## config.mk

```make
export PLATFORM = asap7
export DESIGN_NAME = mux_scan_sequencer
export DESIGN_NICKNAME = d
export VERILOG_FILES = /design/src/rtl/mux_scan_pkg.sv /design/src/rtl/mux_scan_settle_timer.sv /design/src/rtl/mux_scan_sequencer.sv
export SDC_FILE = /design/constraint.sdc
export NUM_CORES = 1
export LEC_CHECK = 0
export ABC_CLOCK_PERIOD_IN_PS = 570
export BUFFER_PORTS_ARGS = -buffer_cell BUFx2_ASAP7_75t_R
export CAP_MARGIN = 20
export CORE_MARGIN = 2
export CORE_UTILIZATION = 61
export CORNER = TC
export DETAILED_ROUTE_END_ITERATION = 6
export HOLD_SLACK_MARGIN = 6.0
export PLACE_DENSITY = 0.84
export REMOVE_ABC_BUFFERS = 1
export SLEW_MARGIN = 20
export SYNTH_ARGS = -nofsm -noshare
export SYNTH_HDL_FRONTEND = slang
export SYNTH_SLANG_ARGS = --single-unit
```

## constraint.sdc

```tcl
# times in ps, capacitances in fF
create_clock -name clk -period 570 [get_ports clk]
set_input_delay 28.5 -clock clk [delete_from_list [all_inputs] [get_ports clk]]
set_output_delay 28.5 -clock clk [all_outputs]
set_load 0.5 [all_outputs]
```

## src/rtl/mux_scan_pkg.sv

```systemverilog
// mux_scan_pkg
// Shared definitions for the mux scan sequencer and its settle timer.
//   N_CH_DEF / SEL_W_DEF : default channel count and select width
//   SETTLE_MAX           : largest legal settle time (fits the 4-bit timer)
//   scan_state_e         : sequencer FSM encoding
package mux_scan_pkg;

  localparam int N_CH_DEF     = 32;
  localparam int SEL_W_DEF    = 5;
  localparam int SETTLE_MAX   = 15;
  localparam int SETTLE_CNT_W = 4;

  // State names carry an ST_ prefix so they never collide with the
  // SETTLE parameter of the modules that import this package.
  typedef enum logic [1:0] {
    ST_IDLE   = 2'd0,
    ST_SETTLE = 2'd1,
    ST_SAMPLE = 2'd2,
    ST_DONE   = 2'd3
  } scan_state_e;

  // State a channel visit starts in: with no settle time the select is
  // sampled straight away.
  function automatic scan_state_e scan_entry_state(input int settle);
    return (settle == 0) ? ST_SAMPLE : ST_SETTLE;
  endfunction

endpackage

```

## src/rtl/mux_scan_settle_timer.sv

```systemverilog
// mux_scan_settle_timer
// Counts the settle cycles spent on one mux channel.
//   clk, rst_n : clock, asynchronous active-low reset
//   clr        : force the count back to 0 (has priority over en)
//   en         : advance the count by one
//   done       : count has reached SETTLE-1; constant 1 when SETTLE==0
module mux_scan_settle_timer
  import mux_scan_pkg::*;
#(
  parameter int SETTLE = 2
) (
  input  logic clk,
  input  logic rst_n,
  input  logic clr,
  input  logic en,
  output logic done
);

  localparam logic [SETTLE_CNT_W-1:0] LAST_CNT =
    SETTLE_CNT_W'((SETTLE == 0) ? 0 : SETTLE - 1);

  logic [SETTLE_CNT_W-1:0] count_q;
  logic [SETTLE_CNT_W-1:0] count_d;

  always_comb begin
    count_d = count_q;
    if (clr) begin
      count_d = '0;
    end else if (en) begin
      count_d = count_q + SETTLE_CNT_W'(1);
    end
  end

  always_ff @(posedge clk or negedge rst_n) begin
    if (!rst_n) begin
      count_q <= '0;
    end else begin
      count_q <= count_d;
    end
  end

  // With no settle time every cycle is a sample cycle, so the timer is
  // permanently finished.
  generate
    if (SETTLE == 0) begin : g_no_settle
      assign done = 1'b1;
    end else begin : g_settle
      assign done = (count_q == LAST_CNT);
    end
  endgenerate

endmodule

```

## src/rtl/mux_scan_sequencer.sv

```systemverilog
// mux_scan_sequencer
// Steps a 32:1 mux select through every channel, waits SETTLE cycles after
// each select change, samples the mux output and packs the results into a
// frame word delivered on a valid/ready interface. Single-shot or
// continuous scanning.
//   clk, rst_n   : clock, asynchronous active-low reset
//   start        : begin a scan (only looked at in IDLE)
//   cont         : continuous mode, looked at on the frame handshake
//   mux_sel      : registered select to the mux
//   mux_y        : mux output
//   frame_data   : bit k = mux_y sampled while mux_sel==k
//   frame_valid  : frame_data holds a complete frame
//   frame_ready  : consumer accepts the frame
//   busy         : high in every state except IDLE
// Optional: define MUX_SCAN_PARITY_EN to add frame_parity, the XOR of all
// frame bits, registered together with frame_data.
module mux_scan_sequencer
  import mux_scan_pkg::*;
#(
  parameter int N_CH   = N_CH_DEF,
  parameter int SEL_W  = SEL_W_DEF,
  parameter int SETTLE = 2
) (
  input  logic             clk,
  input  logic             rst_n,
  input  logic             start,
  input  logic             cont,
  output logic [SEL_W-1:0] mux_sel,
  input  logic             mux_y,
  output logic [N_CH-1:0]  frame_data,
`ifdef MUX_SCAN_PARITY_EN
  output logic             frame_parity,
`endif
  output logic             frame_valid,
  input  logic             frame_ready,
  output logic             busy
);

  localparam scan_state_e      SCAN_ENTRY = scan_entry_state(SETTLE);
  localparam logic [SEL_W-1:0] LAST_CH    = SEL_W'(N_CH - 1);

  scan_state_e      state_q, state_d;
  logic [SEL_W-1:0] channel_q, channel_d;
  logic [N_CH-1:0]  shadow_q, shadow_d;
  logic [N_CH-1:0]  frame_data_q, frame_data_d;
  logic             frame_valid_q, frame_valid_d;

  logic settle_done;
  logic timer_clr;
  logic timer_en;

  // The timer only runs while settling and is parked at 0 everywhere else,
  // so every channel visit starts from a clean count.
  assign timer_en  = (state_q == ST_SETTLE);
  assign timer_clr = (state_q != ST_SETTLE) || settle_done;

  mux_scan_settle_timer #(
    .SETTLE (SETTLE)
  ) u_settle_timer (
    .clk   (clk),
    .rst_n (rst_n),
    .clr   (timer_clr),
    .en    (timer_en),
    .done  (settle_done)
  );

  always_comb begin
    state_d       = state_q;
    channel_d     = channel_q;
    shadow_d      = shadow_q;
    frame_data_d  = frame_data_q;
    frame_valid_d = frame_valid_q;

    case (state_q)
      ST_IDLE: begin
        if (start) begin
          channel_d = '0;
          state_d   = SCAN_ENTRY;
        end
      end

      ST_SETTLE: begin
        if (settle_done) begin
          state_d = ST_SAMPLE;
        end
      end

      ST_SAMPLE: begin
        shadow_d[channel_q] = mux_y;
        if (channel_q == LAST_CH) begin
          // The last bit comes straight from the mux; the shadow copy of it
          // is only written on this same edge.
          frame_data_d           = shadow_q;
          frame_data_d[N_CH-1]   = mux_y;
          frame_valid_d          = 1'b1;
          state_d                = ST_DONE;
        end else begin
          channel_d = channel_q + SEL_W'(1);
          state_d   = SCAN_ENTRY;
        end
      end

      ST_DONE: begin
        // The select stays on the last channel until the frame is taken;
        // start is deliberately not looked at here.
        if (frame_ready) begin
          frame_valid_d = 1'b0;
          channel_d     = '0;
          state_d       = cont ? SCAN_ENTRY : ST_IDLE;
        end
      end

      default: begin
        state_d = ST_IDLE;
      end
    endcase
  end

  always_ff @(posedge clk or negedge rst_n) begin
    if (!rst_n) begin
      state_q       <= ST_IDLE;
      channel_q     <= '0;
      shadow_q      <= '0;
      frame_data_q  <= '0;
      frame_valid_q <= 1'b0;
    end else begin
      state_q       <= state_d;
      channel_q     <= channel_d;
      shadow_q      <= shadow_d;
      frame_data_q  <= frame_data_d;
      frame_valid_q <= frame_valid_d;
    end
  end

`ifdef MUX_SCAN_PARITY_EN
  logic frame_parity_q;
  logic frame_parity_d;

  // Follows frame_data_d, so it changes on exactly the edges frame_data does.
  assign frame_parity_d = ^frame_data_d;

  always_ff @(posedge clk or negedge rst_n) begin
    if (!rst_n) begin
      frame_parity_q <= 1'b0;
    end else begin
      frame_parity_q <= frame_parity_d;
    end
  end

  assign frame_parity = frame_parity_q;
`endif

  // The channel register doubles as the mux select.
  assign mux_sel     = channel_q;
  assign frame_data  = frame_data_q;
  assign frame_valid = frame_valid_q;
  assign busy        = (state_q != ST_IDLE);

endmodule

```

## Word level (Yosys, flattened, before mapping)

Index checks and enable logic that the tools add are counted.

| storage, ports and cells | value |
|---|---|
| flip-flop bits (word level) | 76 |
| bits in latches | 0 |
| RAM bits | 0 |
| memory bits (read-only) | 0 |
| bits of input ports | 6 |
| output and inout bits | 39 |
| word-level logic and storage cells | 50 |
| memories kept | 0 |

| cells by class | value |
|---|---|
| add/subtract/negate cells | 2 |
| multiply operators | 0 |
| divide/modulo/power cells | 0 |
| $lt $le $gt $ge | 2 |
| equal/unequal tests | 11 |
| shift-type cells | 0 |
| multiplexer cells | 18 |
| bitwise logic cells | 0 |
| reductions and logical operators | 11 |

Operator list:

| kind | number |
|---|---|
| $bwmux W32 | 1 |
| $mux W5 | 3 |
| $pmux W5 S3 | 1 |
| $ne A2 B2 Y1 const B | 5 |
| $mux W2 | 4 |
| $mux W4 | 2 |
| $pmux W2 S4 | 1 |
| $lt A5 B6 Y1 const B | 1 |
| $reduce_and A3 Y1 | 2 |
| $reduce_bool A2 Y1 | 3 |
| $add A5 B1 Y5 const B | 1 |
| $demux W1 S5 | 1 |
| $eq A5 B5 Y1 const B | 1 |
| $ge A5 B1 Y1 const B | 1 |
| $add A4 B1 Y4 const B | 1 |
| $eq A2 B2 Y1 const B | 2 |
| $eq A4 B1 Y1 const B | 1 |
| $mux W1 | 4 |
| $reduce_and A4 Y1 | 1 |
| $reduce_bool A3 Y1 | 1 |
| $eq A2 B1 Y1 const B | 1 |
| $logic_not A2 Y1 | 1 |
| $ne A2 B1 Y1 const B | 1 |
| $pmux W1 S2 | 1 |
| 3 further kinds | 3 |

## Logic depth before layout (Yosys ltp)

Gate-level depths: netlist of the first run.

| logic depth | value |
|---|---|
| word-level depth | 5 |
| depth in mapped cells | 7 |
| mapped depth without buffers | 5 |

## Modules after synthesis

A second synthesis of the first run with hierarchy kept.

| unflattened totals | value |
|---|---|
| cell total of the unflattened synthesis | 369 |
| area, all modules | 54.485 um^2 |

Modules (own cells, without submodules):

| module | times used | cells each | area an instance (um^2) | seq. area each (um^2) |
|---|---|---|---|---|
| mux_scan_sequencer | 1 | 348 | 51.190 | 26.915 |
| mux_scan_settle_timer | 1 | 21 | 3.295 | 1.516 |

## Worst setup path before layout of the first run

No wires, ideal clock.

| path | value |
|---|---|
| kind | register to register |
| start point | register state_q[1] |
| end point | register shadow_q[1] |
| library setup time | 18.6 ps |
| data arrival time | 218.7 ps |
| data required time | 551.4 ps |
| setup slack | 332.7 ps |
| cell stages (with the launch flop) | 8 |
| buffers on the path | 2 |
| period minus slack after synthesis | 237.3 ps |
| cells stage by stage | DFFASRHQNx1 BUFx6f INVx4 AND2x2 AND3x1 BUFx3 AND3x1 OR2x2 |

| on the way | value |
|---|---|
| word-level cells in the longest chain between the ends | 1 |

Ends and longest elaborated chain:

| element | line | RTL |
|---|---|---|
| start: declaration | mux_scan_sequencer.sv:42 | `scan_state_e state_q, state_d;` |
| start signal: assignment | mux_scan_sequencer.sv:127 | `state_q <= state_d;` |
| $eq A2 B2 Y1 | mux_scan_sequencer.sv:74 | `case (state_q)` |
| end signal: assignment | mux_scan_sequencer.sv:129 | `shadow_q <= shadow_d;` |
| end: declaration | mux_scan_sequencer.sv:44 | `logic [N_CH-1:0] shadow_q, shadow_d;` |

Every way passes these cells.
A chain may end at the register's enable or synchronous reset.

## Final worst setup path of the first run

| path | value |
|---|---|
| start point | register channel_q[2] (netlist: mux_sel[2]) |
| end point | register frame_data_q[25] (netlist: frame_data[25]) |

| on the way | value |
|---|---|
| word-level cells in the longest chain between the ends | 2 |

Ends and longest elaborated chain:

| element | line | RTL |
|---|---|---|
| start: declaration | mux_scan_sequencer.sv:43 | `logic [SEL_W-1:0] channel_q, channel_d;` |
| start signal: assignment | mux_scan_sequencer.sv:128 | `channel_q <= channel_d;` |
| $eq A5 B5 Y1 | mux_scan_sequencer.sv:90 | `if (channel_q == LAST_CH) begin` |
| $reduce_and A2 Y1 (no line) | n/a |  |
| end signal: assignment | mux_scan_sequencer.sv:130 | `frame_data_q <= frame_data_d;` |
| end: declaration | mux_scan_sequencer.sv:45 | `logic [N_CH-1:0] frame_data_q, frame_data_d;` |

Every way passes these cells.

==> results.cfg, run 1 <==
[status]
status = finished, final reports clean

[timing]
setup_tns_ps = 0
tightest_slew_ps = 197
slew_viol_final = 0
setup_viol = 0
period_share_pct = 68.4
hold_viol_final = 0
maxSlewHeadroom_pct = 38.5
hold_ws_ps = 8.82
rsz0062_at_grt = no
setup_slack_ps = 180
fmax_ghz = 2.57
min_period_ps = 390
fin_worst_skew_ps = 5.39

[cts]
path_clk_slew_ps = 35
h-tree-depth = 3
cts_tree = built
clock_path_buffers = 2
cts_made_buffers = 9
clkSinkCount = 75
cts_root_buf = BUFx2
clkLatencyLatePin_ps = 64
cts_setup_buffers = 0

[route]
avgRoutedWirePerCell_um = 1.68
vias = 3448
drt-total-wl_um = 913
viasPerCell = 6.36
drc = 0
route.antenna.remaining_nets = 0
first_pass_iters = 2
dr.first_iter.drc_count = 114

[critical_path]
crit_family = simple AND/OR/NAND/NOR gates
path_max_fanout = 43
worstPathRequired_ps = 619
end_kind = register
critPathLaunchType = register
critPathKind = reg -> reg
crit_slowest_cell = AND4x2
cp_slowest_stage_delay_ps = 116
cp.arrival_ps = 438
crit_chain = NOR3x2, AND4x2, BUFx3, OA21x2
cp.buffers_inverters = 1

[final_layout]
diodes = 0
utilization_pct = 72.2
ff_latch_area_sq_um = 28.4
fill_cells = 439
drive_gt1_share_pct = 31.6
stdcell_area_sq_um = 61.9
syn2layout_area_growth_pct = 13.7
stdcell_count = 542
multi_input_area_sq_um = 20.9
nets = 476

[logic_synthesis]
yosysSeqAreaShare_pct = 52.2
synth_top_area_share_pct = 52.2
async_flop_share_pct = 100
ys_top_cells_by_count = 75 x DFFASRHQNx1, 41 x INVx1, 37 x OA21x2
synthTopCellsByArea = DFFASRHQNx1 52%, OA21x2 6.9%, NAND2x1 5.8%, AND3x1 5.1%, AOI21x1 4.7%
post-synth-top-area-cell = DFFASRHQNx1
ys_ff_latch = 75
avgSynthCellArea_sq_um = 0.152
yosysMostFrequentCell = DFFASRHQNx1
synthCells = 358
syn_area_sq_um = 54.4
yosysWarnings = 1
synth.distinct_cells = 29
synthFlopType = DFFASRHQNx1

[floorplan]
die_w_um = 13.4
ios = 45
start_util_pct = 63.5
die_area_sq_um = 181
die_y_um = 13.4
core_sq_um = 85.8
fp-row-count = 34

[grt]
grt_pass1_wl_um = 1480
grt_pass1_vias = 2981
grt_overflow_total = 0
grt_use_total_pct = 6.22
grt_max_degree = 46

[place]
dp_hpwl_um = 650
postPlaceCellArea_sq_um = 60.0
dp_slack_ps = 195
port_buffers = 44
dp.cells = 523
gp_congestion = 0.540

[pwr]
leakage_nw = 47.2
power.density_nw_per_um2 = 3340
power_mw = 0.207
ir_drop_mv = 1.16

[worst_hold_path]
hp-class = in -> async

[run]
maxCapViolations = 0
-- what timing repair did --
action | in CTS | in global routing
endpoints found under the hold margin | 31 | 1
hold buffers | 3 | 1
resized for setup | 0 | 0
-- tightest hold or removal path: cells and delay by family --
kind,cells,cell delay (ps)
buffers and inverters,3,87
-- logic make-up after synthesis --
kind of cell	count (synthesis)	synth area share, %
AOI/OAI and AO/OA	78	15.3
buffers and inverters	68	9.30
other	1	0.0804
DFF	75	52.2
and+or+nand+nor	134	22.4
xor gates and xnor gates	2	0.589
-- final cells by class --
class | count | area share (%)
Tap cell | 68 | 3.20
Timing Repair Buffer | 50 | 5.93
Clock buffer | 15 | 2.57
Tie cell | 75 | 5.30
Inverter | 45 | 3.32
Multi-Input combinational cell | 214 | 33.7
Sequential cell | 75 | 45.9
-- routing by layer --
metal | routed length [um] | global-route usage [%] | vias to the layer above | share of wire (%)
M7 | 0 | 0 | - | 0
M6 | 0 | 0 | 0 | 0
M5 | 27 | 1.80 | 0 | 3.0
M4 | 113 | 2.72 | 32 | 12
M3 | 447 | 11.8 | 245 | 49
M2 | 325 | 14.2 | 1876 | 36
M1 | - | - | 1295 | -
-- cell usage in the layout (no fill, tap or decap), types with 8 or more instances in the layout --
master and instances:
TIEHIx1 75, AND2x2 13, INVx1 41, DFFASRHQNx1 75
AND3x1 32, AOI21x1 22, NAND2x1 36, AO21x1 8
OR3x1 16, BUFx2 59, OR2x2 24, OA21x2 37
OAI21x1 10
-- final timing paths --
path	from	to	slack, ps	depth (start not counted)
setup / recovery	mux_sel[2]	frame_data[25]	180	4
hold / removal	rst_n	frame_data[17]	9	3
setup reg to reg	mux_sel[2]	frame_data[25]	180	4
hold reg to reg	shadow_q[25]	frame_data[25]	63	2
max in group asynchronous	rst_n	mux_sel[1]	516	3
min in group clk	frame_ready	frame_valid	14	4
-- report_power, final --
part           internal [mW]  switching, mW  total (mW)
clock                 0.0469         0.0507      0.0977
sequential            0.0952        0.00180      0.0970
combinational        0.00329        0.00903      0.0124
-- state kept, by name (all words and copies together) (netlist names) --
name,count
frame_data,32
frame_valid,1
shadow_q,31
mux_sel,5
u_settle_timer.count_q,4
state_q,2
(Power assumes the default switching activity.)
==> run 2: changes to the inputs <==
--- a/config.mk
+++ b/config.mk
@@ -5,15 +5,15 @@
 export SDC_FILE = /design/constraint.sdc
 export NUM_CORES = 1
 export LEC_CHECK = 0
-export ABC_CLOCK_PERIOD_IN_PS = 570
+export ABC_CLOCK_PERIOD_IN_PS = 397
 export BUFFER_PORTS_ARGS = -buffer_cell BUFx2_ASAP7_75t_R
 export CAP_MARGIN = 20
 export CORE_MARGIN = 2
-export CORE_UTILIZATION = 61
+export CORE_UTILIZATION = 59
 export CORNER = TC
 export DETAILED_ROUTE_END_ITERATION = 6
 export HOLD_SLACK_MARGIN = 6.0
-export PLACE_DENSITY = 0.84
+export PLACE_DENSITY = 0.82
 export REMOVE_ABC_BUFFERS = 1
 export SLEW_MARGIN = 20
 export SYNTH_ARGS = -nofsm -noshare
==> constraint.sdc (replaced) <==
# times in ps, capacitances in fF
create_clock -name clk -period 397 [get_ports clk]
set_input_delay 19.85 -clock clk [delete_from_list [all_inputs] [get_ports clk]]
set_output_delay 19.85 -clock clk [all_outputs]
set_load 0.5 [all_outputs]
==> results.cfg, run 2 (same netlist as run 1, synthesis figures left out) <==
[run]
maxCapViolations = 0

[timing]
fin_worst_skew_ps = 6.61
min_period_ps = 311
maxSlewHeadroom_pct = 48.1
period_share_pct = 78.3
slew_viol_final = 0
rsz0062_at_grt = no
setup_viol = 0
setup_tns_ps = 0
tightest_slew_ps = 166
fmax_ghz = 3.22
hold_viol_final = 0

[cts]
cts_tree = built
cts_root_buf = BUFx2
clkSinkCount = 75
cts_made_buffers = 9
hold_buffers = 7
h-tree-depth = 3
cts_setup_buffers = 0
path_clk_slew_ps = 34
cts_resized = 0
clock_path_buffers = 2
clkLatencyLatePin_ps = 64

[final_layout]
syn2layout_area_growth_pct = 14.8
fill_cells = 461
mostFrequentLayoutCells = 75 x DFFASRHQNx1, 75 x TIEHIx1, 63 x BUFx2
multi_input_area_sq_um = 20.9
drive_gt1_share_pct = 32.5
nets = 482
stdcell_count = 548
ff_latch_area_sq_um = 28.4
diodes = 0
largest_reg_flops = 32

[route]
vias = 3438
avgRoutedWirePerCell_um = 1.66
route.antenna.remaining_nets = 0
drc = 0
dr.first_iter.drc_count = 105
drt-total-wl_um = 907
first_pass_iters = 4
viasPerCell = 6.27

[place]
dp.cells = 525
port_buffers = 44
gp_congestion = 0.537
dp_hpwl_um = 658

[critical_path]
end_kind = register
cp.arrival_ps = 355
critPathLaunchType = register
path_max_fanout = 30
worstPathRequired_ps = 442
critPathKind = reg -> reg

[pwr]
ir_drop_mv = 1.86
power.density_nw_per_um2 = 4770
leakage_nw = 48.2
power_mw = 0.298

[floorplan]
die_y_um = 13.6
die_area_sq_um = 185
ios = 45
start_util_pct = 62.4
fp-row-count = 34
core_sq_um = 87.2
die_w_um = 13.6

[worst_hold_path]
hp-class = in -> async

[status]
status = finished, final reports clean

[grt]
grt_overflow_total = 0
grt_max_degree = 40
grt_pass1_vias = 3080
grt_pass1_wl_um = 1490
grt_use_total_pct = 6.17
run 2: cell type report:
cell class / instances / area share, %
tie: 75 / 5.25
tap: 68 / 3.17
timing repair buffer: 56 / 6.81
inverter: 45 / 3.29
multi-input combinational: 214 / 33.4
clock buffer: 15 / 2.54
sequential: 75 / 45.5
run 2: critical path: stages (launching register included):
cell and delay [ps]:
DFFASRHQNx1 101, NOR3x2 30, AND4x2 54, BUFx3 53
OA21x2 38
run 2: worst paths after layout:
path	from	cells after the start	to	slack, ps
setup / recovery	mux_sel[2]	4	frame_data[1]	86
hold / removal	rst_n	5	shadow_q[26]	11
setup reg to reg	mux_sel[2]	4	frame_data[1]	86
hold reg to reg	shadow_q[13]	2	frame_data[13]	65
max in group asynchronous	rst_n	5	shadow_q[13]	307
min in group clk	mux_y	2	shadow_q[15]	18
run 2: per-stage QoR:
step / utilization (%) / worst slack, ps / instance area, sq um / hold slack (ps)
final: 71.6 / 86.3 / 62.5 / 10.9
after global routing: 71.6 / 79.1 / 62.5 / 11.8
after CTS: 71.5 / 89.2 / 62.4 / 7.39
after detailed placement: 69.1 / 92.1 / 60.3 / 52.4
after global placement: 69.1 / 98.4 / 60.3 / 53.0
after floorplan: - / 24.6 / 54.7 / -1.31
run 2: routing by layer:
metal  vias to the layer above  global-route usage (%)  wire, um
M7                           -                       0         0
M1                        1307                       -         -
M2                        1918                    13.9       324
M6                           0                       0         0
M4                          36                    2.30        98
M5                           0                    1.91        23
M3                         177                    12.1       460
run 2: report_power, final:
group | total, mW | leakage (nW) | switching (mW) | internal [mW]
clock network | 0.140 | 1.91 | 0.0729 | 0.0674
logic | 0.0186 | 34.9 | 0.0132 | 0.00539
registers | 0.139 | 11.4 | 0.00253 | 0.137
total | 0.298 | 48.2 | 0.0885 | 0.209
